File: config.mk
export PLATFORM = ihp-sg13g2
export DESIGN_NAME = nthband_param_sequencer
export DESIGN_NICKNAME = d
export VERILOG_FILES = /design/src/rtl/nthband_param_sequencer.sv
export SDC_FILE = /design/constraint.sdc
export NUM_CORES = 1
export LEC_CHECK = 0
export ABC_AREA = 1
export CAP_MARGIN = 20
export CORE_AREA = 30 30 112 176
export DETAILED_ROUTE_END_ITERATION = 10
export DIE_AREA = 0 0 142 206
export DONT_BUFFER_PORTS = 1
export GPL_ROUTABILITY_DRIVEN = 0
export GPL_TIMING_DRIVEN = 1
export HOLD_SLACK_MARGIN = 0.12
export PLACE_DENSITY_LB_ADDON = 0.1
export SYNTH_ARGS = -nofsm -noshare
export SYNTH_HDL_FRONTEND = slang
export SYNTH_SLANG_ARGS = --single-unit
File: constraint.sdc
create_clock -name clk -period 3.85 [get_ports clk]
set_input_delay 0.5775 -clock clk [delete_from_list [all_inputs] [get_ports clk]]
set_output_delay 0.5775 -clock clk [all_outputs]
set_load 0.05 [all_outputs]
File: src/rtl/nthband_param_sequencer.sv
// Per-block parameter scheduler for the nth-band predictor: joins one
// alpha/xmean/xhatmean triple, then replays each value 2^BLOCK_SIZE_LOG times.
module nthband_param_sequencer #(
  parameter int unsigned DATA_WIDTH     = 16,
  parameter int unsigned ALPHA_WIDTH    = 10,
  parameter int unsigned BLOCK_SIZE_LOG = 8
) (
  input  logic                   clk,
  input  logic                   rst,
  input  logic                   alpha_in_valid,
  output logic                   alpha_in_ready,
  input  logic [ALPHA_WIDTH-1:0] alpha_in_data,
  input  logic                   xmean_in_valid,
  output logic                   xmean_in_ready,
  input  logic [DATA_WIDTH-1:0]  xmean_in_data,
  input  logic                   xhatmean_in_valid,
  output logic                   xhatmean_in_ready,
  input  logic [DATA_WIDTH-1:0]  xhatmean_in_data,
  output logic                   alpha_valid,
  input  logic                   alpha_ready,
  output logic [ALPHA_WIDTH-1:0] alpha_data,
  output logic                   alpha_last,
  output logic                   xmean_valid,
  input  logic                   xmean_ready,
  output logic [DATA_WIDTH-1:0]  xmean_data,
  output logic                   xmean_last,
  output logic                   xhatmean_valid,
  input  logic                   xhatmean_ready,
  output logic [DATA_WIDTH-1:0]  xhatmean_data,
  output logic                   xhatmean_last,
  output logic                   block_done
);

  localparam int unsigned     CW       = BLOCK_SIZE_LOG + 1;
  localparam logic [CW-1:0]   N_CNT    = CW'(1) << BLOCK_SIZE_LOG;
  localparam logic [CW-1:0]   LAST_CNT = N_CNT - CW'(1);

  typedef enum logic {LOAD, EMIT} state_t;

  state_t                 state;
  logic [CW-1:0]          cnt    [3];
  logic [CW-1:0]          cnt_nx [3];
  logic [2:0]             hs;
  logic [2:0]             valid_q;
  logic [2:0]             last_q;
  logic                   all_done;
  logic                   join_all;
  logic                   in_ready;
  logic [ALPHA_WIDTH-1:0] alpha_q;
  logic [DATA_WIDTH-1:0]  xmean_q;
  logic [DATA_WIDTH-1:0]  xhatmean_q;

  assign join_all = alpha_in_valid & xmean_in_valid & xhatmean_in_valid;
  // Gated by rst so no source sees ready while the block is held in reset.
  assign in_ready = (state == LOAD) & join_all & ~rst;

  assign alpha_in_ready    = in_ready;
  assign xmean_in_ready    = in_ready;
  assign xhatmean_in_ready = in_ready;

  assign hs = valid_q & {xhatmean_ready, xmean_ready, alpha_ready};

  always_comb begin
    all_done = 1'b1;
    for (int unsigned i = 0; i < 3; i++) begin
      cnt_nx[i] = cnt[i] + CW'(hs[i]);
      if (cnt_nx[i] != N_CNT) all_done = 1'b0;
    end
  end

  always_ff @(posedge clk or posedge rst) begin
    if (rst) begin
      state      <= LOAD;
      for (int unsigned i = 0; i < 3; i++) cnt[i] <= '0;
      valid_q    <= '0;
      last_q     <= '0;
      alpha_q    <= '0;
      xmean_q    <= '0;
      xhatmean_q <= '0;
      block_done <= 1'b0;
    end else begin
      block_done <= 1'b0;
      case (state)
        LOAD: begin
          if (join_all) begin
            alpha_q    <= alpha_in_data;
            xmean_q    <= xmean_in_data;
            xhatmean_q <= xhatmean_in_data;
            for (int unsigned i = 0; i < 3; i++) cnt[i] <= '0;
            valid_q    <= '1;
            last_q     <= {3{LAST_CNT == '0}};
            state      <= EMIT;
          end
        end
        EMIT: begin
          // valid/last are registered from the next count so they stay glitch-free
          for (int unsigned i = 0; i < 3; i++) begin
            cnt[i]     <= cnt_nx[i];
            valid_q[i] <= (cnt_nx[i] < N_CNT);
            last_q[i]  <= (cnt_nx[i] == LAST_CNT);
          end
          if (all_done) begin
            state      <= LOAD;
            block_done <= 1'b1;
          end
        end
        default: state <= LOAD;
      endcase
    end
  end

  assign alpha_valid    = valid_q[0];
  assign xmean_valid    = valid_q[1];
  assign xhatmean_valid = valid_q[2];
  assign alpha_last     = last_q[0];
  assign xmean_last     = last_q[1];
  assign xhatmean_last  = last_q[2];
  assign alpha_data     = alpha_q;
  assign xmean_data     = xmean_q;
  assign xhatmean_data  = xhatmean_q;

endmodule

File: ihp-sg13g2_excerpts/config.mk
# Excerpt of ihp-sg13g2/config.mk
# A value set with ?= is a default, which the design's own settings replace.
export DONT_USE_CELLS += \
sg13g2_lgcp_1 \
sg13g2_sighold \
sg13g2_slgcp_1 \
sg13g2_dfrbp_2
export CORE_MARGIN ?= 17.5
export PLACE_DENSITY ?= 0.65
export MIN_ROUTING_LAYER    ?= Metal2
export MAX_ROUTING_LAYER    ?= Metal5
File: ihp-sg13g2_excerpts/tech.lef
# Excerpt of ihp-sg13g2/lef/sg13g2_tech.lef
LAYER Metal2
  TYPE ROUTING ;
  DIRECTION VERTICAL ;
  PITCH 0.48 ;
  WIDTH 0.20 ;
END Metal2
LAYER Metal3
  TYPE ROUTING ;
  DIRECTION HORIZONTAL ;
  PITCH 0.42 ;
  WIDTH 0.20 ;
END Metal3
LAYER Metal4
  TYPE ROUTING ;
  DIRECTION VERTICAL ;
  PITCH 0.48 ;
  WIDTH 0.20 ;
END Metal4
LAYER Metal5
  TYPE ROUTING ;
  DIRECTION HORIZONTAL ;
  PITCH 0.42 ;
  WIDTH 0.20 ;
END Metal5
# Excerpt of ihp-sg13g2/lef/sg13g2_stdcell.lef
SITE CoreSite
  CLASS CORE ;
  SIZE 0.48 BY 3.78 ;
END CoreSite
File: ihp-sg13g2_excerpts/setRC.tcl
# Excerpt of ihp-sg13g2/setRC.tcl
# Resistance in kohm and capacitance in pF, per um of wire. Final timing uses extracted values instead.
set_layer_rc -layer Metal2 -resistance 2.53519E-03 -capacitance 1.69121E-04
set_layer_rc -layer Metal3 -resistance 1.54329E-03 -capacitance 1.82832E-04
set_layer_rc -layer Metal4 -resistance 6.31424E-04 -capacitance 1.66454E-04
set_layer_rc -layer Metal5 -resistance 6.84051E-04 -capacitance 8.57431E-05
set_wire_rc -signal -resistance 2.07259E-03 -capacitance 1.73072E-04
set_wire_rc -clock -resistance 2.48603E-03 -capacitance 1.44812E-04
File: ihp-sg13g2_excerpts/cells.lib
/* Parts of the Liberty data used for synthesis and timing (excerpt, values as in the source). It
   holds, for a selection of cell families, the type with the most instances after synthesis of the
   first run. Some cells of the worst setup path after synthesis of the first run are included. Some
   of that path's arcs have their delay table, in full. Further tables are examples, with their
   first few index points only. Other cells, attributes and tables are omitted. */
/* ihp-sg13g2/lib/sg13g2_stdcell_typ_1p20V_25C.lib */
library (sg13g2_stdcell_typ_1p20V_25C) {
  delay_model : table_lookup;
  capacitive_load_unit (1,pf);
  leakage_power_unit : "1pW";
  time_unit : "1ns";
  voltage_unit : "1V";
  input_threshold_pct_fall : 50;
  input_threshold_pct_rise : 50;
  nom_temperature : 25;
  nom_voltage : 1.2;
  output_threshold_pct_fall : 50;
  output_threshold_pct_rise : 50;
  slew_lower_threshold_pct_fall : 20;
  slew_lower_threshold_pct_rise : 20;
  slew_upper_threshold_pct_fall : 80;
  slew_upper_threshold_pct_rise : 80;
  operating_conditions (sg13g2_stdcell_typ_1p20V_25C) {
    process : 1;
    temperature : 25;
    voltage : 1.2;
  }
  power_lut_template (POWER_7x7ds1) {
    variable_1 : input_transition_time;
    variable_2 : total_output_net_capacitance;
  }
  lu_table_template (TIMING_DELAY_7x7ds1) {
    variable_1 : input_net_transition;
    variable_2 : total_output_net_capacitance;
  }
  power_lut_template (passive_POWER_7x1ds1) {
    variable_1 : input_transition_time;
  }
  cell (sg13g2_dfrbpq_1) {
    area : 48.9888;
    cell_leakage_power : 510.516;
    pin (Q) {
      direction : "output";
      function : "IQ";
    }
    pin (CLK) {
      direction : "input";
      capacitance : 0.00276968;
      internal_power () {
        rise_power (passive_POWER_7x1ds1) {
          index_1 ("0.0186, 0.0966");
          values ( \
            "0.0110468, 0.0106605" \
          );
        }
      }
    }
    pin (D) {
      direction : "input";
      capacitance : 0.00141962;
    }
    pin (RESET_B) {
      direction : "input";
      capacitance : 0.00508666;
    }
    ff (IQ,IQN) {
      clear : "RESET_B'";
      clocked_on : "CLK";
      next_state : "D";
    }
  }
  cell (sg13g2_inv_1) {
    area : 5.4432;
    pin (Y) {
      direction : "output";
      function : "!(A)";
      timing () {
        related_pin : "A";
        timing_sense : negative_unate;
        timing_type : combinational;
        cell_rise (TIMING_DELAY_7x7ds1) {
          index_1 ("0.0186, 0.0966, 0.174, 0.3294, 0.6408, 1.263, 2.5074");
          index_2 ("0.001, 0.0234, 0.039, 0.0648, 0.108, 0.18, 0.3");
          values ( \
            "0.0205647, 0.0848969, 0.128137, 0.199515, 0.318905, 0.518173, 0.849492", \
            "0.0398334, 0.127379, 0.172342, 0.243951, 0.363448, 0.563548, 0.894211", \
            "0.0494593, 0.16103, 0.211237, 0.285953, 0.405855, 0.604919, 0.93662", \
            "0.06145, 0.213087, 0.276414, 0.363301, 0.491278, 0.693125, 1.02497", \
            "0.0755205, 0.288689, 0.374069, 0.487653, 0.64212, 0.86334, 1.20383", \
            "0.0904964, 0.386189, 0.508826, 0.663145, 0.869187, 1.1435, 1.52963", \
            "0.103076, 0.507299, 0.680755, 0.904929, 1.19043, 1.56201, 2.05537" \
          );
        }
      }
    }
    pin (A) {
      direction : "input";
      capacitance : 0.00286745;
    }
  }
  cell (sg13g2_mux2_1) {
    area : 18.144;
    cell_leakage_power : 246.339;
    pin (X) {
      direction : "output";
      function : "(!S*A0)+(S*A1)";
      internal_power () {
        related_pin : "S";
        rise_power (POWER_7x7ds1) {
          index_1 ("0.0186, 0.0966, 0.174");
          index_2 ("0.001, 0.0234, 0.039");
          values ( \
            "0.00907677, 0.00945737, 0.00948487", \
            "0.00898543, 0.00934673, 0.00940513", \
            "0.00895423, 0.00924473, 0.00930633" \
          );
        }
      }
    }
    pin (A0) {
      direction : "input";
      capacitance : 0.00278055;
    }
    pin (A1) {
      direction : "input";
      capacitance : 0.00288461;
    }
    pin (S) {
      direction : "input";
      capacitance : 0.00505031;
    }
  }
  cell (sg13g2_nand2_1) {
    area : 7.2576;
    cell_leakage_power : 81.2456;
    pin (Y) {
      direction : "output";
      function : "!(A*B)";
    }
    pin (A) {
      direction : "input";
      capacitance : 0.00288593;
    }
    pin (B) {
      direction : "input";
      capacitance : 0.00297812;
    }
  }
  cell (sg13g2_nand3_1) {
    area : 9.072;
    pin (Y) {
      direction : "output";
      function : "!(A*B*C)";
      timing () {
        related_pin : "C";
        timing_sense : negative_unate;
        timing_type : combinational;
        cell_fall (TIMING_DELAY_7x7ds1) {
          index_1 ("0.0186, 0.0966, 0.174, 0.3294, 0.6408, 1.263, 2.5074");
          index_2 ("0.001, 0.0234, 0.039, 0.0648, 0.108, 0.18, 0.3");
          values ( \
            "0.0571511, 0.192513, 0.285443, 0.439264, 0.696317, 1.12471, 1.839", \
            "0.0828929, 0.223763, 0.317191, 0.471129, 0.728545, 1.15743, 1.87152", \
            "0.099889, 0.250183, 0.344842, 0.499122, 0.756678, 1.18554, 1.8998", \
            "0.123249, 0.295429, 0.395541, 0.55316, 0.811579, 1.24064, 1.95658", \
            "0.153729, 0.37037, 0.482429, 0.65214, 0.919915, 1.35218, 2.06685", \
            "0.191117, 0.4857, 0.621321, 0.817591, 1.11162, 1.56554, 2.29138", \
            "0.248953, 0.650458, 0.832689, 1.07665, 1.42319, 1.93123, 2.70611" \
          );
        }
      }
    }
    pin (A) {
      direction : "input";
      capacitance : 0.00287977;
    }
    pin (B) {
      direction : "input";
      capacitance : 0.00300949;
    }
    pin (C) {
      direction : "input";
      capacitance : 0.00297917;
    }
  }
  cell (sg13g2_nor2_1) {
    area : 7.2576;
    pin (Y) {
      direction : "output";
      function : "!(A+B)";
      timing () {
        related_pin : "B";
        timing_sense : negative_unate;
        timing_type : combinational;
        cell_rise (TIMING_DELAY_7x7ds1) {
          index_1 ("0.0186, 0.0966, 0.174, 0.3294, 0.6408, 1.263, 2.5074");
          index_2 ("0.001, 0.0234, 0.039, 0.0648, 0.108, 0.18, 0.3");
          values ( \
            "0.0354437, 0.167884, 0.257977, 0.406183, 0.654438, 1.06774, 1.75696", \
            "0.0583183, 0.203188, 0.293381, 0.442158, 0.690831, 1.10461, 1.79402", \
            "0.0706742, 0.236449, 0.327929, 0.476635, 0.725244, 1.14, 1.82824", \
            "0.0875366, 0.294866, 0.395804, 0.54924, 0.798443, 1.21217, 1.90141", \
            "0.110238, 0.382659, 0.507416, 0.682432, 0.944948, 1.36212, 2.05097", \
            "0.139966, 0.503209, 0.664244, 0.885028, 1.19355, 1.64636, 2.34522", \
            "0.178398, 0.659607, 0.878351, 1.16965, 1.5666, 2.11326, 2.89652" \
          );
        }
      }
    }
    pin (A) {
      direction : "input";
      capacitance : 0.00304068;
    }
    pin (B) {
      direction : "input";
      capacitance : 0.00291906;
    }
  }
}
* The excerpt's cells in the synthesized netlist of the first run
** Instances and area
- nand2_1 :: number 82, area 595.1 um2
- dfrbpq_1 :: number 77, area 3772.1 um2
- mux2_1 :: number 42, area 762.0 um2
- inv_1 :: number 20, area 108.9 um2
- nor2_1 :: number 15, area 108.9 um2
- nand3_1 :: number 13, area 117.9 um2
- types not in the excerpt (14) :: number 84, area 836.4 um2
- all cells :: number 333, area 6301.3 um2

* Cell delays on the worst setup path before layout of the first run
No wires, ideal clock.
** Launch
- Kind :: input to output
- Input arrival :: 0.5775 ns
** Arc by arc
- nand3_1 :: pins C->Y, edge in and out rise->fall, input slew 0.0000 ns, fanout 1, load 0.0028 pF, cell delay 0.0619 ns, output arrival 0.6394 ns
- inv_1 :: pins A->Y, edge in and out fall->rise, input slew 0.0468 ns, fanout 2, load 0.0059 pF, cell delay 0.0435 ns, output arrival 0.6829 ns
- nand2_1 :: pins A->Y, edge in and out rise->fall, input slew 0.0375 ns, fanout 1, load 0.0022 pF, cell delay 0.0411 ns, output arrival 0.7240 ns
- buf_1 :: pins A->X, edge in and out fall->fall, input slew 0.0342 ns, fanout 7, load 0.0240 pF, cell delay 0.1160 ns, output arrival 0.8400 ns
- buf_1 :: pins A->X, edge in and out fall->fall, input slew 0.0816 ns, fanout 10, load 0.0479 pF, cell delay 0.1902 ns, output arrival 1.0302 ns
- nor2_1 :: pins B->Y, edge in and out fall->rise, input slew 0.1532 ns, fanout 3, load 0.0546 pF, cell delay 0.4085 ns, output arrival 1.4387 ns
- buf_1 :: pins A->X, edge in and out rise->rise, input slew 0.4600 ns, fanout 1, load 0.0500 pF, cell delay 0.2960 ns, output arrival 1.7347 ns
** At the end point
- Arrival time :: 1.7347 ns
- Data required time :: 3.2725 ns
- Slack :: 1.5378 ns

==> results by group, run 1 <==
Placed design
  • Port-buffer cells: 0
  • DP HPWL: 10400 um
  • Placed instance area: 6400 um2

Floorplanning
  • Die area: 29300 um2
  • Die height: 206 um
  • Row cnt: 38
  • IO Count: 102
  • Core Area: 11700 um2
  • Die span in x: 142 um
  • Starting density of the core: 53.8%
  • # Taps: 0

Global route
  • Antenna violations before repair: 0
  • Number of global-route vias before repair: 2423
  • Grt total ovfl: 0
  • Tot GR Track Use: 6.02%
  • First-pass GRT wire length: 18600 um
  • Largest net degree at the start of global routing: 17

Yosys
  • Post-Syn Area: 6300 um2
  • Sequential share of the synthesized area: 59.9%
  • Post-synth net total: 383
  • Yosys warnings: 1
  • #FFs+latches synth: 77
  • Post-Syn Instances: 333
  • Mean post-synth cell area: 18.9 um2
  • Yosys cell types: 20

Clock network
  • CTS Root Cell: buf_8
  • Sink Count: 77
  • CTS tree: done
  • PostCTS Resize Cnt: 0
  • Clock buffer depth: 2
  • Htree depth: 4
  • Clock latency on the worst-skew pair: 0.29 ns
  • Num CTS Buffers: 17
  • Hold-fix buffers, CTS: 0
  • Number of setup buffers added after CTS: 0
  • Worst-path clk slew: 0.03 ns

Worst setup path
  • CP Max Fanout: 8
  • Data required time at the worst endpoint: 3.27 ns
  • Crit path cell chain: inv_1, nand2_1, nor2_1, buf_1
  • CP Launch Type: register
  • Worst path slowest cell: buf_1
  • CP Class: reg -> out
  • Worst setup EP type: primary output
  • Largest incremental delay on the critical path: 0.51 ns
  • Critical Path AT: 1.56 ns

STA
  • Worst-margin pin slew: 0.647 ns
  • Rel. slew slack: 74.2%
  • Max Freq: 468 MHz
  • Final setup fails: 0
  • Fin crit share: 55.5%
  • Skew final: 0.00292 ns
  • Min Clock Period, post-route: 2.14 ns
  • Final Max Tran Viols: 0
  • Final setup TNS: 0 ns
  • Max-fanout violation count: 1
  • Hold Fails Final Rpt: 0
  • Hold WS: 0.288 ns
  • RSZ-0062 raised after global routing: no

Detailed routing
  • Routed wl Metal3: 5340 um
  • Wire length on Metal4: 262 um
  • Vias after detailed routing: 2361
  • Wire per inst: 34.9 um
  • Routed wire length: 12800 um
  • DRT Metal2 WL: 7180 um
  • Post-route ant nets: 0
  • DRT iter0 DRCs: 141
  • TritonRoute pass-1 iters: 5
  • DRC Markers: 0
  • Routed vias/inst: 6.45

Job
  • Max-cap violation count: 0

Worst hold path
  • Hold crit path type: reg -> reg

Pwr
  • Pwr Density: 401 nW/um2
  • Peak VDD IR: 2.12 mV
  • Leakage: 0.336 uW

Layout
  • Filler cell count: 576
  • Area delta synth->final: 13.6%
  • Antenna cells: 0
  • Final instance area: 7160 um2
  • Share of cells above drive strength 1: 6.83%
  • Final nets: 415
  • Register Area: 3770 um2
  • Multi-input logic area: 2330 um2

Status
  • Outcome: finished, violations left
  • Failing checks: fanout limit
## critical path: cells and delay by family, from the launching register on
| family | cells | cell delay, ns |
|---|---|---|
| buffers and inverters | 2 | 0.70 |
| DFF | 1 | 0.24 |
| and+or+nand+nor | 2 | 0.31 |
## synthesized netlist by cell type
cell type | instances | area share, %
a21o_1 | 3 | 0.60
a21oi_1 | 1 | 0.14
a22oi_1 | 2 | 0.34
buf_1 | 12 | 1.4
dfrbpq_1 | 77 | 60
inv_1 | 20 | 1.7
mux2_1 | 42 | 12
nand2_1 | 82 | 9.4
nand2_2 | 1 | 0.17
nand2b_1 | 9 | 1.3
nand3_1 | 13 | 1.9
nand4_1 | 6 | 1.0
nor2_1 | 15 | 1.7
nor2_2 | 6 | 1.0
nor2b_1 | 4 | 0.58
nor2b_2 | 1 | 0.20
nor4_1 | 3 | 0.52
o21ai_1 | 27 | 3.9
xnor2_1 | 7 | 1.6
xor2_1 | 2 | 0.46
## final timing paths
kind / start / end / slack (ns) / cells past startpoint
hold / removal: cnt[13] / cnt[13] / 0.29 / 2
max in group asynchronous: rst / xmean_data[2] / 2.39 / 5
hold reg to reg: cnt[13] / cnt[13] / 0.29 / 2
min in group asynchronous: rst / xhatmean_data[15] / 0.53 / 1
setup reg to reg: valid_q[0] / state / 2.07 / 10
setup / recovery: state / xhatmean_in_ready / 1.71 / 4
## metrics by stage
stage	worst slack, ns	util (%)	cells	power, uW
floorplan	1.54	-	333	1890
global placement	1.76	54.6	346	2000
detailed placement	1.75	54.6	346	2010
CTS	1.66	61.1	366	2890
global route	1.57	61.1	366	2970
finish	1.71	61.1	366	2870
## where the power goes
group | switching, uW | total (uW) | internal [uW]
clock | 249 | 872 | 622
combinational | 181 | 323 | 141
sequential | 297 | 1680 | 1380
## registers in the layout, summed over array words and instances, names as in the netlist
register       cells
cnt               27
last_q             3
state              1
xhatmean_data     16
block_done         1
valid_q            3
alpha_data        10
xmean_data        16
## layout make-up
cell class | count | share of cell area [%]
clock buffers | 17 | 10.5
multi-input cells | 224 | 32.6
flip-flops and latches | 77 | 52.7
clock inverters | 3 | 0.228
repair buffers | 25 | 2.53
inverters | 20 | 1.52
## routing by layer
layer	part of all wire (%)	track usage (%)	vias to the layer above
Metal4	2.1	0	0
Metal5	0	0	-
Metal3	42	8.91	33
Metal2	56	15.9	1100
Metal1	-	-	1228
## cell usage in the layout, fill, tap and decap left out
master / instances
nor4_1: 3
a21oi_1: 1
nand3_1: 13
a21o_1: 3
nand2b_1: 9
xor2_1: 2
nor2b_1: 4
nor2_1: 15
nand4_1: 6
buf_8: 1
nand2_2: 1
nand2_1: 82
o21ai_1: 27
buf_1: 25
dfrbpq_1: 77
nor2b_2: 1
nor2_2: 6
buf_16: 16
inv_1: 23
mux2_1: 42
xnor2_1: 7
a22oi_1: 2
## cells by family (layout without fill, tap and decap cells)
family	Yosys count	count (layout)	synth area share (%)
AND/OR/NAND/NOR	140	140	17.9
buffers and inverters	32	65	3.11
multiplexers	42	42	12.1
XOR/XNOR	9	9	2.07
flip-flops	77	77	59.9
AO/OA/AOI/OAI	33	33	4.98
No activity file was read; power rests on OpenSTA's default activity.
==> run 2, diff against run 1 <==
clock period = 1.8 ns   (was 3.85 ns; I/O delays follow)
==> results by group, run 2 (synthesis results as in run 1) <==
Layout
  • Final nets: 465 (+12%)
  • Non-filler cells, final: 416 (+14%)
  • Antenna cells: 0 (unchanged)
  • Share of cells above drive strength 1: 6.49% (-0.34 points)
  • Most common cell after layout, fill and taps aside: nand2_1
  • Most frequent cells in the layout: nand2_1 (82), dfrbpq_1 (77), mux2_1 (42), dlygate4sd3_1 (42), buf_1 (32)
  • Area delta synth->final: 25.6%
  • Top reg by flops: cnt
  • Max FFs per register: 27 (unchanged)

Floorplanning
  • Row cnt: 38 (unchanged)
  • Starting density of the core: 53.8% (unchanged)
  • IO Count: 102 (unchanged)
  • # Taps: 0 (unchanged)
  • Die height: 206 um (unchanged)
  • Die area: 29300 um2 (unchanged)
  • Core Area: 11700 um2 (unchanged)
  • Die span in x: 142 um (unchanged)

Worst hold path
  • Hold crit path type: in -> async

STA
  • Max-fanout violation count: 1 (unchanged)
  • Max Freq: 658 MHz
  • Hold Fails Final Rpt: 0 (unchanged)
  • Rel. slew slack: 86.3% (+12 points)
  • Skew final: 0.0156 ns (+0.0127 ns)
  • Final Max Tran Viols: 0 (unchanged)
  • Final setup fails: 0 (unchanged)
  • Fin crit share: 84.4%
  • Min Clock Period, post-route: 1.52 ns
  • Final setup TNS: 0 ns (unchanged)
  • RSZ-0062 raised after global routing: no
  • Worst-margin pin slew: 0.343 ns (-0.304 ns)

Worst setup path
  • Crit path cell chain: buf_1, nand2_1, nor2_1, nand2_1, nand2_1, nand2_1, nor2b_1, nand2_1, nor2_1, nand2_1, nor2_1, nand2_1, nor2_1, nand2_1, nor2_2, nor2b_1
  • Delay-heaviest family, CP: simple AND/OR/NAND/NOR gates
  • CP Max Fanout: 3 (-5)
  • Worst path slowest cell: buf_1
  • Worst setup EP type: register
  • Critical Path AT: 1.69 ns (+0.13 ns)
  • Critical path's most frequent cell: nand2_1
  • Data required time at the worst endpoint: 1.97 ns (-1.30 ns)
  • CP Launch Type: register
  • Largest incremental delay on the critical path: 0.23 ns (-0.28 ns)
  • Buf+Inv Stages, Crit Path: 1 (-1)
  • CP Class: reg -> reg

Clock network
  • CTS tree: done
  • Sink Count: 77 (unchanged)
  • Clock buffer depth: 2 (unchanged)
  • PostCTS Resize Cnt: 0 (unchanged)
  • Num CTS Buffers: 17 (unchanged)
  • CTS Root Cell: buf_8
  • Htree depth: 4 (unchanged)
  • Worst-path clk slew: 0.03 ns (about the same)
  • Clock latency on the worst-skew pair: 0.30 ns (about the same)

Detailed routing
  • Vias after detailed routing: 2609 (+11%)
  • DRT Metal2 WL: 7830 um (+9.0%)
  • Routed vias/inst: 6.27 (-2.8%)
  • Post-route ant nets: 0 (unchanged)
  • Routed wl Metal3: 5800 um (+8.6%)
  • Routed wire length: 14100 um (+10%)
  • DRT iter0 DRCs: 174 (+23%)
  • TritonRoute pass-1 iters: 4 (-1)
  • Wire length on Metal4: 447 um (+71%)
  • Wire per inst: 33.8 um (-3.1%)
  • DRC Markers: 0 (unchanged)

Global route
  • Number of global-route vias before repair: 2525 (+4.2%)
  • Antenna violations before repair: 0 (unchanged)
  • Tot GR Track Use: 6.57% (+0.56 points)
  • First-pass GRT wire length: 20000 um (+7.1%)
  • Grt total ovfl: 0 (unchanged)
  • Largest net degree at the start of global routing: 17 (unchanged)

Job
  • Max-cap violation count: 0 (unchanged)

Placed design
  • DP HPWL: 10800 um (+4.1%)
  • Port-buffer cells: 0 (unchanged)
  • Placed Cells incl. Taps: 354 (+2.3%)

Status
  • Outcome: finished, violations left
  • Failing checks: fanout limit

Pwr
  • Peak VDD IR: 11.7 mV (+450%)
  • Leakage: 0.309 uW (-8.3%)
  • Pwr Density: 790 nW/um2 (+97%)
run 2: cell count changes in the layout (fill, tap and decap cells not counted):
cell and delta:
dlygate4sd3_1 +42, buf_1 +7, buf_4 +1, inv_1 -1
inv_2 +1
run 2: worst reg2reg max path, delay by kind of cell (launching register included):
kind / cells / stage delay [ns]
and+or+nand+nor: 15 / 1.00
buffers and inverters: 1 / 0.23
DFF: 1 / 0.18
run 2: power by group:
group,internal [uW],switching (uW),total [uW]
sequential,2950,596,3540
clock,1330,552,1890
combinational,357,463,821
run 2: metal layers:
layer	GRT usage (%)	share of wire, %	up-vias
Metal1	-	-	1331
Metal2	17.8	56	1215
Metal3	9.29	41	63
Metal4	0.140	3.2	0
Metal5	0	0	-
run 2: final timing paths:
path                       depth (start not counted)       to   startpoint  slack, ns
min reg2reg                                        2  cnt[13]      cnt[13]       0.31
max reg2reg                                       16    state   valid_q[0]       0.28
max                                               16    state   valid_q[0]       0.28
min                                                1  cnt[10]          rst       0.16
max in group asynchronous                          3  cnt[16]          rst       1.12
min in group clk                                   3  cnt[10]  xmean_ready       0.25
run 2: metrics by stage:
stage	hold slack [ns]	area [um2]	utilization (%)	setup slack (ns)	power, uW
floorplan	0.268	6300	-	0.103	4040
finish	0.161	7910	67.5	0.281	6250
global route	0.165	7910	67.5	0.0971	6480
CTS	0.145	7910	67.5	0.257	6280
detailed placement	0.285	6460	55.1	0.272	4320
global placement	0.278	6460	55.1	0.307	4300
run 2: what timing repair did:
item,CTS,global route
setup buffers,0,0
endpoints found under the setup margin,0,0
endpoints found under the hold margin,42,0
hold buffers,42,0
run 2: cell type report:
class | instances | area [um2]
fill | 507 | 3810
clock inverter | 3 | 16.3
timing repair buffer | 75 | 933
sequential | 77 | 3770
multi-input combinational | 224 | 2330
inverter | 20 | 111
clock buffer | 17 | 749
==> run 3, diff against run 2 <==
clock period = 1.3 ns   (was 1.8 ns; I/O delays follow)
==> results by group, run 3 (synthesis results as in run 1) <==
Status
  • Outcome: finished, violations left
  • Failing checks: fanout limit, setup timing

Floorplanning
  • Die height: 206 um (unchanged)
  • Core Area: 11700 um2 (unchanged)
  • Row cnt: 38 (unchanged)
  • Starting density of the core: 53.8% (unchanged)
  • Die area: 29300 um2 (unchanged)
  • IO Count: 102 (unchanged)
  • # Taps: 0 (unchanged)
  • Die span in x: 142 um (unchanged)

STA
  • Hold Fails Final Rpt: 0 (unchanged)
  • Max Freq: 713 MHz (+8.3%)
  • RSZ-0062 raised after global routing: yes
  • Final setup TNS: -0.182 ns (-0.182 ns)
  • Rel. slew slack: 89.4% (+3.1 points)
  • Final Max Tran Viols: 0 (unchanged)
  • Skew final: 0.00447 ns (-0.0112 ns)
  • Max-fanout violation count: 1 (unchanged)
  • Worst-margin pin slew: 0.265 ns (-0.0779 ns)
  • Fin crit share: 108% (+24 points)
  • Final setup fails: 2 (+2)
  • Min Clock Period, post-route: 1.40 ns (-0.116 ns)
  • Setup ws final: -0.103 ns (-0.384 ns)

Worst setup path
  • CP Class: reg -> reg
  • Critical Path Source: valid_q[0]
  • Critical Path AT: 1.58 ns (-0.11 ns)
  • Reg2reg end: state
  • CP Capture Point: state
  • CP Max Fanout: 3 (unchanged)
  • Worst setup EP type: register
  • Worst Reg-to-Reg Cells: 12 (-4)
  • CP Launch Type: register
  • Data required time at the worst endpoint: 1.48 ns (-0.49 ns)
  • Worst R2R Start: valid_q[0]
  • Reg-to-reg setup timing slack: -0.10 ns (-0.38 ns)

Clock network
  • Htree depth: 4 (unchanged)
  • Sink Count: 77 (unchanged)
  • Clock buffer depth: 2 (unchanged)
  • Worst-path clk slew: 0.03 ns (about the same)
  • CTS Root Cell: buf_8
  • Num CTS Buffers: 17 (unchanged)
  • Clock latency on the worst-skew pair: 0.29 ns (about the same)
  • CTS tree: done

Layout
  • Antenna cells: 0 (unchanged)
  • Top reg by flops: cnt
  • Area delta synth->final: 35.6%
  • Final nets: 523 (+12%)
  • Most common cell after layout, fill and taps aside: buf_1
  • Most frequent cells in the layout: buf_1 (85), nand2_1 (78), dfrbpq_1 (74)
  • Share of cells above drive strength 1: 11.8% (+5.3 points)
  • Max FFs per register: 27 (unchanged)

Global route
  • Antenna violations before repair: 0 (unchanged)
  • Number of global-route vias before repair: 2913 (+15%)
  • Grt total ovfl: 0 (unchanged)
  • Largest net degree at the start of global routing: 17 (unchanged)
  • Tot GR Track Use: 6.90% (+0.33 points)
  • First-pass GRT wire length: 21500 um (+7.5%)

Pwr
  • Peak VDD IR: 8.30 mV (-29%)
  • Seq pwr share: 54.0% (-2.7 points)
  • Clock power share: 30.3% (about the same)
  • Switch share: 25.8% (+0.028 points)
  • Leakage: 0.273 uW (-11%)
  • Switch Pwr: 2330 uW (+45%)
  • P_int: 6700 uW (+44%)
  • Pwr Density: 1060 nW/um2 (+34%)
  • Comb power frac: 15.7% (+2.6 points)
  • Post-route total power: 9030 uW (+44%)

Detailed routing
  • DRT iter0 DRCs: 169 (-2.9%)
  • TritonRoute pass-1 iters: 4 (unchanged)
  • Post-route ant nets: 0 (unchanged)
  • Routed wire length: 14700 um (+4.5%)
  • Wire per inst: 30.3 um (-10%)
  • DRC Markers: 0 (unchanged)
  • Vias after detailed routing: 2851 (+9.3%)
  • Routed vias/inst: 5.88 (-6.3%)

Worst hold path
  • Hold crit path type: in -> reg
  • Min-Delay Path Depth: 3
  • Worst hold path startpoint: xmean_ready

Placed design
  • DP Worst Slack: -0.109 ns (-0.381 ns)
  • DP HPWL: 10900 um (+1.1%)
  • Port-buffer cells: 0 (unchanged)

Job
  • Max-cap violation count: 0 (unchanged)
run 3: cell type report:
| cell class | instances | area [um2] |
|---|---|---|
| clock inverter | 3 | 16.3 |
| multi-input combinational | 224 | 2390 |
| clock buffer | 28 | 829 |
| fill | 496 | 3180 |
| sequential | 77 | 3780 |
| timing repair buffer | 133 | 1420 |
| inverter | 20 | 111 |
run 3: power by group through the flow:
stage	clock network, uW	logic, uW	registers (uW)
after floorplan	0	750	4850
after global placement	0	1270	4900
after detailed placement	0	1280	4920
after CTS	2770	1400	4890
after global routing	2870	1590	4950
final	2740	1420	4880
run 3: timing repair:
action / 4_1_cts / 5_1_grt
hold buffers: 43 / 0
resized for setup: 5 / 10
setup buffers: 6 / 2
gates cloned: 0 / 0
hold endpoints to repair: 45 / 0
pin swaps: 10 / 6
setup endpoints to repair: 7 / 16
run 3: stage by stage:
stage          hold WS, ns  util, %  cell area (um2)  cells
6_report             0.220     72.9             8550    485
5_1_grt              0.228     72.9             8550    485
4_1_cts              0.209     72.5             8500    484
3_5_place_dp         0.283     58.8             6890    405
3_3_place_gp         0.279     58.8             6890    405
2_1_floorplan        0.268        -             6320    333
run 3: metal layers:
metal	GRT usage [%]	vias to the layer above	part of all wire [%]	wire, um
Metal5	0	-	0	0
Metal3	9.64	75	40	5880
Metal1	-	1466	-	-
Metal2	18.8	1310	56	8220
Metal4	0.218	0	4.0	594
run 3: worst min path at each step:
stage,end,slack (ns)
finish,cnt[10],0.22
global route,cnt[10],0.23
CTS,cnt[10],0.21
detailed placement,cnt[13],0.28
global placement,cnt[13],0.28
floorplan,cnt[13],0.27
run 3: worst max-delay path, cell delays in order (launching register included):
cell and delay, ns:
dfrbpq_2 0.18, nand3_1 0.11, nor2_2 0.08, nand3_1 0.12, nor2_2 0.08, nand3_1 0.15
buf_1 0.12, xor2_1 0.12, nand2_1 0.09, nor2_2 0.09, nand2_2 0.05, nor2_2 0.06
nor2b_1 0.04
